$ cat config.mk
export PLATFORM = asap7
export DESIGN_NAME = id_scoreboard
export DESIGN_NICKNAME = d
export VERILOG_FILES = /design/src/rtl/core_pkg.sv /design/src/rtl/sb_entry.sv /design/src/rtl/id_scoreboard.sv
export SDC_FILE = /design/constraint.sdc
export NUM_CORES = 1
export LEC_CHECK = 0
export BUFFER_PORTS_ARGS = -buffer_cell BUFx2_ASAP7_75t_R
export CAP_MARGIN = 10
export CORE_MARGIN = 0.75
export CORE_UTILIZATION = 40
export CORNER = BC
export CTS_CLUSTER_DIAMETER = 30
export CTS_CLUSTER_SIZE = 25
export DETAILED_ROUTE_END_ITERATION = 16
export GPL_ROUTABILITY_DRIVEN = 0
export PLACE_DENSITY_LB_ADDON = 0.12
export SYNTH_ARGS = -nofsm -noshare
export SYNTH_HDL_FRONTEND = slang
export SYNTH_HIERARCHICAL = 1
export SYNTH_MINIMUM_KEEP_SIZE = 0
export SYNTH_SLANG_ARGS = --single-unit
export TNS_END_PERCENT = 10
$ cat constraint.sdc
# times in ps, capacitances in fF
create_clock -name clk -period 480 [get_ports clk]
set_input_delay 24 -clock clk [delete_from_list [all_inputs] [get_ports clk]]
set_output_delay 24 -clock clk [all_outputs]
set_load 5 [all_outputs]
$ cat src/rtl/core_pkg.sv
// Shared core definitions: forward-select encodings, default pipeline
// geometry and the opcode constants the decoder and scoreboard agree on.
package core_pkg;

  // Forward-select codes name the stage whose result feeds an operand.
  typedef enum logic [1:0] {
    FWD_RF  = 2'd0,
    FWD_EX  = 2'd1,
    FWD_MEM = 2'd2,
    FWD_WB  = 2'd3
  } fwd_sel_e;

  localparam int DEF_DEPTH      = 3;
  localparam int DEF_ALU_AVAIL  = 1;
  localparam int DEF_LOAD_AVAIL = 2;

  typedef enum logic [6:0] {
    OPC_LOAD   = 7'b0000011,
    OPC_OP_IMM = 7'b0010011,
    OPC_AUIPC  = 7'b0010111,
    OPC_STORE  = 7'b0100011,
    OPC_OP     = 7'b0110011,
    OPC_LUI    = 7'b0110111,
    OPC_BRANCH = 7'b1100011,
    OPC_JALR   = 7'b1100111,
    OPC_JAL    = 7'b1101111
  } opcode_e;

  // First stage at which a writer of the given kind can be forwarded.
  function automatic int avail_stage(input logic is_load,
                                     input int   alu_avail,
                                     input int   load_avail);
    return is_load ? load_avail : alu_avail;
  endfunction

endpackage

$ cat src/rtl/sb_entry.sv
// One architectural register's scoreboard entry: pipeline stage of its
// youngest in-flight writer (0 = idle) and whether that writer is a load.
module sb_entry
  import core_pkg::*;
#(
  parameter int DEPTH = DEF_DEPTH,
  parameter int SW    = 2
) (
  input  logic          clk,
  input  logic          rst_n,
  input  logic          issue_hit,
  input  logic          issue_load,
  input  logic          flush,
  output logic [SW-1:0] stage,
  output logic          ld
);

  logic [SW-1:0] stage_d;
  logic          ld_d;

  always_comb begin
    // NOTE: defaults first so every path assigns both signals and no latch is inferred.
    stage_d = stage;
    ld_d    = ld;
    if (issue_hit) begin
      // A new writer replaces any older one still in flight (youngest wins).
      stage_d = SW'(1);
      ld_d    = issue_load;
    end else if (stage == '0) begin
      stage_d = '0;
    end else if ((flush && stage == SW'(1)) || stage == SW'(DEPTH)) begin
      // Wrong-path writer squashed, or the value has reached the register file.
      stage_d = '0;
      ld_d    = 1'b0;
    end else begin
      stage_d = stage + SW'(1);
    end
  end

  always_ff @(posedge clk or negedge rst_n) begin
    // NOTE: sequential state uses non-blocking assignments only.
    if (!rst_n) begin
      stage <= '0;
      ld    <= 1'b0;
    end else begin
      stage <= stage_d;
      ld    <= ld_d;
    end
  end

endmodule

$ cat src/rtl/id_scoreboard.sv
// Register scoreboard between decode and issue: tracks in-flight writers,
// selects forwarding sources and stalls only on unforwardable RAW hazards.
module id_scoreboard
  import core_pkg::*;
#(
  parameter int NREG       = 32,
  parameter int AW         = 5,
  parameter int DEPTH      = DEF_DEPTH,
  parameter int SW         = 2,
  parameter int ALU_AVAIL  = DEF_ALU_AVAIL,
  parameter int LOAD_AVAIL = DEF_LOAD_AVAIL,
  parameter int CNTW       = 32
) (
  input  logic            clk,
  input  logic            rst_n,
  input  logic            issue_valid,
  output logic            issue_ready,
  input  logic [AW-1:0]   rs1_addr,
  input  logic            rs1_used,
  input  logic [AW-1:0]   rs2_addr,
  input  logic            rs2_used,
  input  logic [AW-1:0]   rd_addr,
  input  logic            rd_write,
  input  logic            is_load,
  input  logic            flush,
  output logic [SW-1:0]   fwd1_sel,
  output logic [SW-1:0]   fwd2_sel,
  output logic            stall_raw,
  output logic [NREG-1:0] busy_mask,
  output logic [CNTW-1:0] stall_cnt
);

  // Register 0 is hard-zero, so entries exist only for 1..NREG-1.
  logic [SW-1:0] stage_q [1:NREG-1];
  logic          ld_q    [1:NREG-1];

  logic          accept;
  logic [SW-1:0] s1, s2;
  logic          l1, l2;
  logic [SW-1:0] need1, need2;
  logic          rd1, rd2;
  logic          haz1, haz2;

  for (genvar r = 1; r < NREG; r++) begin : g_entry
    logic hit;
    assign hit = accept & rd_write & (rd_addr == AW'(r));

    sb_entry #(
      .DEPTH (DEPTH),
      .SW    (SW)
    ) u_entry (
      .clk        (clk),
      .rst_n      (rst_n),
      .issue_hit  (hit),
      .issue_load (is_load),
      .flush      (flush),
      .stage      (stage_q[r]),
      .ld         (ld_q[r])
    );
  end

  // Source lookup: address 0 and out-of-range addresses read as idle.
  always_comb begin
    s1 = '0;
    l1 = 1'b0;
    s2 = '0;
    l2 = 1'b0;
    for (int r = 1; r < NREG; r++) begin
      if (rs1_addr == AW'(r)) begin
        s1 = stage_q[r];
        l1 = ld_q[r];
      end
      if (rs2_addr == AW'(r)) begin
        s2 = stage_q[r];
        l2 = ld_q[r];
      end
    end
  end

  always_comb begin
    need1 = SW'(avail_stage(l1, ALU_AVAIL, LOAD_AVAIL));
    need2 = SW'(avail_stage(l2, ALU_AVAIL, LOAD_AVAIL));
    rd1   = rs1_used & (rs1_addr != '0);
    rd2   = rs2_used & (rs2_addr != '0);
    // A pending writer only hurts while it is younger than its forward point.
    haz1  = rd1 & (s1 != '0) & (s1 < need1);
    haz2  = rd2 & (s2 != '0) & (s2 < need2);
  end

  // Flush dominates: the ID instruction is squashed, so it cannot stall.
  assign stall_raw   = issue_valid & (haz1 | haz2) & ~flush;
  assign issue_ready = ~stall_raw & ~flush;
  assign accept      = issue_valid & issue_ready;

  assign fwd1_sel = rd1 ? s1 : SW'(FWD_RF);
  assign fwd2_sel = rd2 ? s2 : SW'(FWD_RF);

  always_comb begin
    busy_mask = '0;
    for (int r = 1; r < NREG; r++) begin
      busy_mask[r] = (stage_q[r] != '0);
    end
  end

  always_ff @(posedge clk or negedge rst_n) begin
    if (!rst_n) begin
      stall_cnt <= '0;
    end else if (stall_raw && stall_cnt != '1) begin
      stall_cnt <= stall_cnt + CNTW'(1);
    end
  end

endmodule

==> impl_metrics.tcl, run 1 <==
set metrics [dict create \
    synth.cells.most_frequent "125 x DFFASRHQNx1, 85 x INVx1, 78 x AND3x1" \
    top_flip_flop_cell_by_instance_count_after_synthesis "DFFASRHQNx1" \
    worst_slew_margin_rel 0.4473 \
    ys_types 38 \
    post_synth_main_area_contributors "DFFASRHQNx1 38%, AND3x1 5.4%, OR4x1 4.5%" \
    antenna_violating_nets_post_route 0 \
    timing.critical_path.slowest_cell_delay_ps 56 \
    drv_cap 0 \
    synth_top_cell_by_area "DFFASRHQNx1" \
    clock-sinks 125 \
    run_status "finished, final reports clean" \
    setup_total_negative_slack_ps 0 \
    post_synth_inst_count 958 \
    cts_inserted_buffers 17 \
    grt_pass1_vias 9039 \
    routed-via-count 10570 \
    yosys.area_share.xor_xnor 0.03069 \
    worstPathArrival_ps 467 \
    grt_start_max_net_pins 126 \
    p_leak_nw 81.33 \
    hold_ws_ps 8.593 \
    postLayoutCoreUtil 0.4663 \
    critical_path.max_fanout 30 \
    yosys.area.top_type_share 0.3763 \
    clock_latency_ps 67 \
    die_width_um 19.24 \
    i_o_pin_count 93 \
    floorplan.initialDensity 0.4051 \
    combinationalPowerShare 0.454 \
    finalMaxSlewViolations 0 \
    setup.worst_path.end_class "flop" \
    clock_skew_ps 6.526 \
    placement.io_buffers 91 \
    die_area_um2 370.3 \
    switching_power_uw 795.6 \
    syn_avg_cell_area_um2 0.1314 \
    drc 0 \
    final_nets 1167 \
    worst-slew-pin-transition_ps 176.9 \
    power_density_mw_per_mm2 12530 \
    p_total_mw 1.816 \
    drt_iter0_drc 362 \
    cp-start-kind "flop" \
    cts_root_buf "BUFx4" \
    hpwl_detailed_um 2629 \
    yosys.area_share.adder 0 \
    syn-cell-area_um2 125.9 \
    ys_async_sr_fraction 1.000 \
    synth_simple_gate_area_frac 0.3166 \
    hold_vio_cnt_final 0 \
    leading_cell_type_by_number_of_instances_after_synthesis "DFFASRHQNx1" \
    post_cts.resized_instances 0 \
    power.share.clock 0.254 \
    grt_setup_unrepaired "false" \
    timing.final.setup_violations 0 \
    ratio_of_cells_with_drive_above_1_in_the_final_layout 0.3492 \
    post_cts_setup_repair_buffer_count 0 \
    wire_length_of_the_first_global_routing_pass_um 5198 \
    drt_pass1_iterations 4 \
    globalRoute.totalOverflow 0 \
    cts-hold-fix-buffers 6 \
    track_usage 0.1164 \
    fp_rows 65 \
    n_antenna_cell 0 \
    fmax_mhz 2393 \
    post-route-cell-area_um2 144.9 \
    postPlaceCellArea_um2 138.2 \
    power.ir.vdd_worst_uv 3519 \
    compound_gate_portion_of_the_synthesized_area 0.1796 \
    netSwitchingFraction 0.4381 \
    critical_path_required_ps 529 \
    synth_seq_area_share 0.3763 \
    crit_path_top_delay_cell "DFFASRHQNx1" \
    ys_ff_latch 125 \
    worst-setup-path-type "flop to flop" \
    power.sequential.fraction 0.292 \
    final.min_clock_period_ps 417.9 \
    die_h_um 19.24 \
    power_report.internal_total_mw 1.021 \
    placeableCoreArea_um2 310.8 \
    route.detailed.vias_per_inst 8.209 \
    synthesis.yosys.warnings 63 \
    clkTransAtPathRegs_ps 11 \
    htreeDepth 4 \
    drt_wl_total_um 3541 \
    synth_comb_area_leader "simple AND/OR/NAND/NOR gates" \
    tritoncts "done" \
    critical_path.cell_chain "OR4x1, OR4x1, OR4x1, OR2x6, OR5x1, OR3x1, OA211x2, NAND2x2, OR5x1, XNOR2x2" \
    final_min_period_over_clock_period 0.8706 \
    min_path_type "primary input to asynchronous set/reset pin" \
    wl_per_cell_um 2.751 \
    clock_tree.buffer_depth 2 \
    crit_path_frequent_cell "OR4x1" \
    syn2layout_area_growth_pct 15.11 \
]
-- routing by layer --
| metal | track usage | routed length [µm] | vias up | part of all wire |
|---|---|---|---|---|
| M1 | - | - | 3667 | - |
| M2 | 0.2603 | 1264 | 5865 | 0.36 |
| M3 | 0.2291 | 1720 | 853 | 0.49 |
| M4 | 0.03202 | 344 | 180 | 0.097 |
| M5 | 0.05023 | 212 | 0 | 0.060 |
| M6 | 0 | 0 | 0 | 0 |
| M7 | 0 | 0 | - | 0 |
-- layout by cell type (no fill, tap or decap), types with 3 or more instances in the layout --
master and n:
AND2x2 48, AND3x1 78, AND4x1 19, AND5x1 15
AO21x1 44, AO22x1 34, AO32x1 39, AO33x2 20
AOI21x1 3, BUFx10 16, BUFx12 4, BUFx2 101
BUFx3 3, DFFASRHQNx1 125, INVx1 85, INVx2 31
INVx3 4, INVx4 32, INVx5 4, NAND2x1 3
NAND2x2 32, NOR2x1 45, NOR3x1 3, OA211x2 7
OA21x2 6, OAI21x1 37, OR2x2 33, OR3x1 24
OR3x2 32, OR4x1 56, OR5x1 13, TIEHIx1 125
XNOR2x2 23
-- stage by stage --
step | setup slack [ps] | instances
finish | 62.10 | 1287
global route | 51.90 | 1287
CTS | 67.08 | 1281
detailed placement | 70.71 | 1243
global placement | 71.66 | 1243
floorplan | 124.2 | 1051
-- flip-flops by register name, indices dropped and copies added (netlist names) --
signal,count
g_entry.u_entry/ld,31
g_entry.u_entry/stage,62
stall_cnt,32
-- area by class of cell --
class                   count  area, µm²
clock buffers              22      4.476
inverters                 147      8.238
fillers                  1722      165.9
repair buffers            106      8.092
tie cells                 126      5.511
well taps                 130      3.791
clock inverters            10      1.108
multi-input cells         621      66.34
flip-flops and latches    125      47.39
-- worst paths after layout --
| kind | startpoint | endpoint | slack [ps] | cells after the start |
|---|---|---|---|---|
| setup reg to reg | stall_cnt[6] | stall_cnt[9] | 62 | 10 |
| hold / removal | rst_n | stall_cnt[20] | 9 | 6 |
| max in group asynchronous | rst_n | g_entry[2].u_entry/stage[1] | 344 | 7 |
| min in group clk | rd_addr[4] | g_entry[30].u_entry/stage[0] | 10 | 4 |
| hold reg to reg | stall_cnt[31] | stall_cnt[31] | 40 | 1 |
| setup / recovery | stall_cnt[6] | stall_cnt[9] | 62 | 10 |
-- logic make-up (layout without fill, tap and decap cells) --
group	Yosys count	after routing
simple gates	403	403
other cells	33	126
flops	125	125
xor+xnor	24	24
compound gates	194	194
buf+inv	179	285
-- power by group through the flow --
stage               registers, mW  clock network [mW]  logic (mW)
finish                      0.531               0.461       0.824
CTS                         0.531               0.468       0.821
floorplan                   0.530                   0       0.634
global route                0.538               0.484       0.853
detailed placement          0.537                   0       0.818
global placement            0.537                   0       0.816
-- worst max-delay path: cells and delay by family, from the launching register on --
kind | cells | cell delay (ps)
XOR/XNOR | 1 | 21
AO/OA/AOI/OAI | 1 | 26
AND/OR/NAND/NOR | 8 | 282
flip-flops | 1 | 56
(Power assumes the default switching activity.)
==> run 2, diff against run 1 <==
--- a/config.mk
+++ b/config.mk
@@ -14,6 +14,7 @@
 export CTS_CLUSTER_SIZE = 25
 export DETAILED_ROUTE_END_ITERATION = 16
 export GPL_ROUTABILITY_DRIVEN = 0
+export MAX_ROUTING_LAYER = M5
 export PLACE_DENSITY_LB_ADDON = 0.12
 export SYNTH_ARGS = -nofsm -noshare
 export SYNTH_HDL_FRONTEND = slang
==> run 2 against run 1 <==
Effect of this change:
- first-iteration DRC count decreased by 13%
- clock-buffer cell count decreased by 4
- setup slack improved by 1.1 ps
- maximum frequency grew 0.26%
- critical endpoint unchanged
- final area fell by 0.17%
- clock skew fell by 2.3 ps
- flip-flop and latch count unchanged
- sequential share of layout area increased by 0.056 points
- register-to-register slack barely moved
- sequential power is essentially flat
==> impl_metrics.tcl, run 2 (synthesis gave the netlist of run 1 again) <==
set metrics [dict create \
    crit_family "simple AND/OR/NAND/NOR gates" \
    drt_wl_total_um 3513 \
    launch_point_of_the_worst_path "stall_cnt[1]" \
    run_status "finished, final reports clean" \
    worst_slew_margin_rel 0.1780 \
    hold_vio_cnt_final 0 \
    largest_register_ff_count 62 \
    grt_pass1_vias 9144 \
    layout_top_registers "g_entry.u_entry/stage: 62 flops, stall_cnt: 32 flops, g_entry.u_entry/ld: 31 flops" \
    drc 0 \
    worstPathArrival_ps 466 \
    cts_root_buf "BUFx4" \
    wl_m3_um 1694 \
    top_register "g_entry.u_entry/stage" \
    critical_path.cell_chain "OR3x2, OR4x1, OR4x1, OR2x6, OR5x1, OR3x1, OA211x2, NAND2x2, OR5x1, XNOR2x2" \
    m4WireLength_um 371 \
    critical_path_required_ps 529 \
    critical_path.max_fanout 30 \
    clkTransAtPathRegs_ps 13 \
    setup_total_negative_slack_ps 0 \
    die_h_um 19.24 \
    placement.io_buffers 91 \
    final_nets 1161 \
    finalMaxSlewViolations 0 \
    power.share.clock 0.242 \
    cts_inserted_buffers 17 \
    routed-via-count 10480 \
    floorplan.initialDensity 0.4051 \
    path_buf_inv 0 \
    timing.final.setup_violations 0 \
    grt_setup_unrepaired "false" \
    netSwitchingFraction 0.4550 \
    drt-m2-wl_um 1233 \
    power_density_mw_per_mm2 12330 \
    combinationalPowerShare 0.460 \
    drt_iter0_drc 315 \
    final_min_period_over_clock_period 0.8684 \
    p_leak_nw 80.36 \
    timing.critical_path.slowest_cell_delay_ps 52 \
    clock_latency_ps 65 \
    worst-slew-pin-transition_ps 263.1 \
    power.sequential.fraction 0.298 \
    syn2layout_area_growth_pct 14.91 \
    drv_cap 0 \
    power.ir.vdd_worst_uv 2933 \
    i_o_pin_count 93 \
    clock_skew_ps 4.275 \
    hpwl_detailed_um 2626 \
    wire_length_of_the_first_global_routing_pass_um 5201 \
    ratio_of_cells_with_drive_above_1_in_the_final_layout 0.3458 \
    wl_per_cell_um 2.742 \
    crit_path_top_delay_cell "DFFASRHQNx1" \
    cp-start-kind "flop" \
    drt_pass1_iterations 4 \
    die_area_um2 370.3 \
    clock-sinks 125 \
    holdCritStartpoint "rd_addr[2]" \
    switching_power_uw 811.9 \
    crit-reg2reg-launch "stall_cnt[1]" \
    n_antenna_cell 0 \
    grt_start_max_net_pins 126 \
    track_usage 0.1508 \
    postLayoutCoreUtil 0.4655 \
    layout.cells.most_common_list "125 x DFFASRHQNx1, 125 x TIEHIx1, 96 x BUFx2, 85 x INVx1, 78 x AND3x1" \
    clock_tree.buffer_depth 2 \
    placeableCoreArea_um2 310.8 \
    htreeDepth 4 \
    antenna_violating_nets_post_route 0 \
    globalRoute.totalOverflow 0 \
    worst-setup-path-type "flop to flop" \
    post_cts.resized_instances 0 \
    post_cts_setup_repair_buffer_count 0 \
    power_report.internal_total_uw 972.3 \
    tritoncts "done" \
    p_total_mw 1.784 \
    route.detailed.vias_per_inst 8.181 \
    final.min_clock_period_ps 416.8 \
    fp_rows 65 \
    setup.worst_path.end_class "flop" \
    fmax_mhz 2399 \
    cts-hold-fix-buffers 5 \
    min_path_type "primary input to flop" \
    die_width_um 19.24 \
]
run 2: path summary, 6_finish.rpt:
path / end / slack, ps / cells after the start
setup reg to reg: stall_cnt[9] / 63 / 10
hold reg to reg: stall_cnt[31] / 40 / 1
setup / recovery: stall_cnt[9] / 63 / 10
max in group asynchronous: g_entry[14].u_entry/ld / 385 / 5
hold / removal: g_entry[15].u_entry/stage[0] / 5 / 3
min in group asynchronous: stall_cnt[20] / 7 / 5
run 2: cell type report:
cell class,count,area [µm²]
clock buffers,18,3.543
tie cells,126,5.511
multi-input cells,621,66.34
inverters,147,8.238
well taps,130,3.791
clock inverters,14,2.479
repair buffers,100,7.407
flip-flops and latches,125,47.39
fillers,1672,166.2
run 2: power by group through the flow:
stage                     registers, mW  clock network, mW  logic [mW]
after floorplan                   0.530                  0       0.634
after global placement            0.537                  0       0.816
after detailed placement          0.537                  0       0.818
after CTS                         0.531              0.440       0.821
after global routing              0.538              0.455       0.851
final                             0.531              0.433       0.821
run 2: routing by layer:
| layer | global-route usage | part of all wire | vias to the layer above |
|---|---|---|---|
| M7 | - | 0 | - |
| M5 | 0.04600 | 0.061 | 0 |
| M2 | 0.2615 | 0.35 | 5743 |
| M1 | - | - | 3655 |
| M3 | 0.2292 | 0.48 | 900 |
| M6 | - | 0 | 0 |
| M4 | 0.03127 | 0.11 | 182 |
run 2: worst register-to-register path, stage by stage, from the launching register on:
cell         delay (ps)
DFFASRHQNx1          52
OR3x2                35
OR4x1                48
OR4x1                38
OR2x6                24
OR5x1                46
OR3x1                27
OA211x2              26
NAND2x2              40
OR5x1                44
XNOR2x2              22
run 2: metrics by stage:
stage               cell area [µm²]  cells  setup WS [ps]  hold slack [ps]
finish                        144.7   1281          63.18            4.767
global route                  144.7   1281          51.77            1.167
CTS                           144.6   1280          65.37           0.1779
detailed placement            138.2   1243          70.08            39.89
global placement              138.2   1243          69.47            39.74
floorplan                     130.0   1051          124.2            7.097
==> run 3, diff against run 2 <==
--- a/config.mk
+++ b/config.mk
@@ -5,11 +5,13 @@
 export SDC_FILE = /design/constraint.sdc
 export NUM_CORES = 1
 export LEC_CHECK = 0
+export ABC_CLOCK_PERIOD_IN_PS = 480
 export BUFFER_PORTS_ARGS = -buffer_cell BUFx2_ASAP7_75t_R
 export CAP_MARGIN = 10
 export CORE_MARGIN = 0.75
 export CORE_UTILIZATION = 40
 export CORNER = BC
+export CTS_BUF_LIST = BUFx16f_ASAP7_75t_R
 export CTS_CLUSTER_DIAMETER = 30
 export CTS_CLUSTER_SIZE = 25
 export DETAILED_ROUTE_END_ITERATION = 16
==> run 3 against run 2 <==
Effect of this change:
- the run now ends with negative hold slack unresolved
- die area stayed put
- flip-flop and latch count unchanged
- utilization rose by 0.52 points
- critical path depth did not move
- final area increased by 1.1%
- maximum frequency is essentially flat
- routed wire length fell by 0.17%
- final cell count down 0.39%
- first-iteration DRC count rose by 10%
- highest routed layer unchanged
- clock-buffer cell count decreased by 1
==> impl_metrics.tcl, run 3 (synthesis gave the netlist of run 1 again) <==
set metrics [dict create \
    drt_iter0_drc 347 \
    timing.rr.end "stall_cnt[9]" \
    finalMaxSlewViolations 0 \
    fmax_mhz 2400 \
    combinationalPowerShare 0.425 \
    final_nets 1156 \
    switching_power_uw 837.2 \
    cts_root_buf "BUFx16f" \
    die_width_um 19.24 \
    clkTransAtPathRegs_ps 11 \
    drv_cap 0 \
    power.share.clock 0.299 \
    post_cts_setup_repair_buffer_count 0 \
    setup_total_negative_slack_ps 0 \
    hold_vio_cnt_final 1 \
    drt-m2-wl_um 1230 \
    grt_setup_unrepaired "false" \
    clock-sinks 125 \
    critical_path.max_fanout 30 \
    fp_rows 65 \
    n_antenna_cell 0 \
    antenna_violating_nets_post_route 0 \
    power_report.internal_total_mw 1.090 \
    hpwl_detailed_um 2626 \
    worst-setup-path-type "flop to flop" \
    worst-slew-pin-transition_ps 270.1 \
    cts_inserted_buffers 17 \
    run_status "finished, violations left" \
    placement.io_buffers 91 \
    final.min_clock_period_ps 416.7 \
    largest_register_ff_count 62 \
    power_density_mw_per_mm2 13170 \
    min_path_type "primary input to asynchronous set/reset pin" \
    drt_wl_total_um 3507 \
    worst_slew_margin_rel 0.1560 \
    postLayoutCoreUtil 0.4706 \
    wire_length_of_the_first_global_routing_pass_um 5194 \
    cp-start-kind "flop" \
    layout.cells.most_common_list "125 x DFFASRHQNx1, 125 x TIEHIx1, 91 x BUFx2, 85 x INVx1, 78 x AND3x1" \
    power.ir.vdd_worst_uv 5051 \
    htreeDepth 4 \
    worstPathArrival_ps 449 \
    timing.critical_path.slowest_cell_delay_ps 51 \
    timing.final.setup_violations 0 \
    violated_checks "negative hold slack" \
    crit_path_top_delay_cell "DFFASRHQNx1" \
    die_h_um 19.24 \
    grt_pass1_vias 9087 \
    tritoncts "done" \
    clock_skew_ps 5.813 \
    drc 0 \
    fillerInstances 1648 \
    ratio_of_cells_with_drive_above_1_in_the_final_layout 0.3429 \
    syn2layout_area_growth_pct 16.19 \
    track_usage 0.1505 \
    reg2regPathDepth 10 \
    hold_ws_ps -2.686 \
    wl_m3_um 1677 \
    wl_per_cell_um 2.748 \
    clock_latency_ps 50 \
    top_register "g_entry.u_entry/stage" \
    netSwitchingFraction 0.4344 \
    grt_start_max_net_pins 126 \
    layout_top_registers "g_entry.u_entry/stage: 62 flops, stall_cnt: 32 flops, g_entry.u_entry/ld: 31 flops" \
    rrSetupSlack_ps 63 \
    critical_path_required_ps 512 \
    final_min_period_over_clock_period 0.8682 \
    setup.worst_path.end_class "flop" \
    i_o_pin_count 93 \
    power.sequential.fraction 0.276 \
    placeableCoreArea_um2 310.8 \
    die_area_um2 370.3 \
    m4WireLength_um 378 \
    route.detailed.vias_per_inst 8.205 \
    critical_path.cell_chain "OR3x2, OR4x1, OR4x1, OR2x6, OR5x1, OR3x1, OA211x2, NAND2x2, OR5x1, XNOR2x2" \
    globalRoute.totalOverflow 0 \
    crit-reg2reg-launch "stall_cnt[1]" \
    drt_pass1_iterations 4 \
    post_cts.resized_instances 0 \
    routed-via-count 10470 \
    p_leak_nw 82.36 \
    floorplan.initialDensity 0.4051 \
    clock_tree.buffer_depth 2 \
]
run 3: worst max-delay path, delay by kind of cell, from the launching register on:
kind	cells	cell delay (ps)
AND/OR/NAND/NOR	8	288
flip-flops	1	51
AO/OA/AOI/OAI	1	26
XOR/XNOR	1	21
run 3: cell type report:
| class | count | area [µm²] | share of cell area |
|---|---|---|---|
| inverters | 147 | 8.238 | 0.05631 |
| multi-input cells | 621 | 66.34 | 0.4535 |
| well taps | 130 | 3.791 | 0.02591 |
| tie cells | 126 | 5.511 | 0.03767 |
| clock buffers | 17 | 5.453 | 0.03727 |
| flip-flops and latches | 125 | 47.39 | 0.3239 |
| repair buffers | 95 | 7.042 | 0.04814 |
| clock inverters | 15 | 2.537 | 0.01734 |
run 3: worst max path at each step:
| stage | from | endpoint | depth (start not counted) |
|---|---|---|---|
| global route | stall_cnt[1] | stall_cnt[9] | 10 |
| floorplan | stall_cnt[6] | stall_cnt[23] | 12 |
| finish | stall_cnt[1] | stall_cnt[9] | 10 |
| detailed placement | stall_cnt[6] | stall_cnt[9] | 10 |
| global placement | stall_cnt[6] | stall_cnt[23] | 10 |
| CTS | stall_cnt[1] | stall_cnt[9] | 10 |
run 3: stage by stage:
step	instances	hold slack [ps]	worst slack, ps	power, mW	cell area [µm²]
after CTS	1275	0.1821	65.47	1.935	146.2
after global placement	1243	39.74	69.47	1.353	138.2
after global routing	1276	4.161	53.90	1.986	146.3
after floorplan	1051	7.097	124.2	1.164	130.0
after detailed placement	1243	39.89	70.08	1.355	138.2
final	1276	-2.686	63.27	1.927	146.3
run 3: timing repair:
item | CTS | global route
endpoints found under the setup margin | 0 | 0
hold buffers | 0 | 1
endpoints found under the hold margin | 0 | 2
run 3: metal layers:
layer	vias up	track usage	part of all wire
M7	-	-	0
M6	0	-	0
M5	0	0.04744	0.062
M4	174	0.03255	0.11
M3	908	0.2266	0.48
M2	5742	0.2611	0.35
M1	3645	-	-
run 3: power groups by stage:
stage	Sequential, mW	Combinational [mW]	Clock (mW)
after floorplan	0.530	0.634	0
after global placement	0.537	0.816	0
after detailed placement	0.537	0.818	0
after CTS	0.532	0.820	0.583
after global routing	0.539	0.850	0.597
final	0.532	0.819	0.576
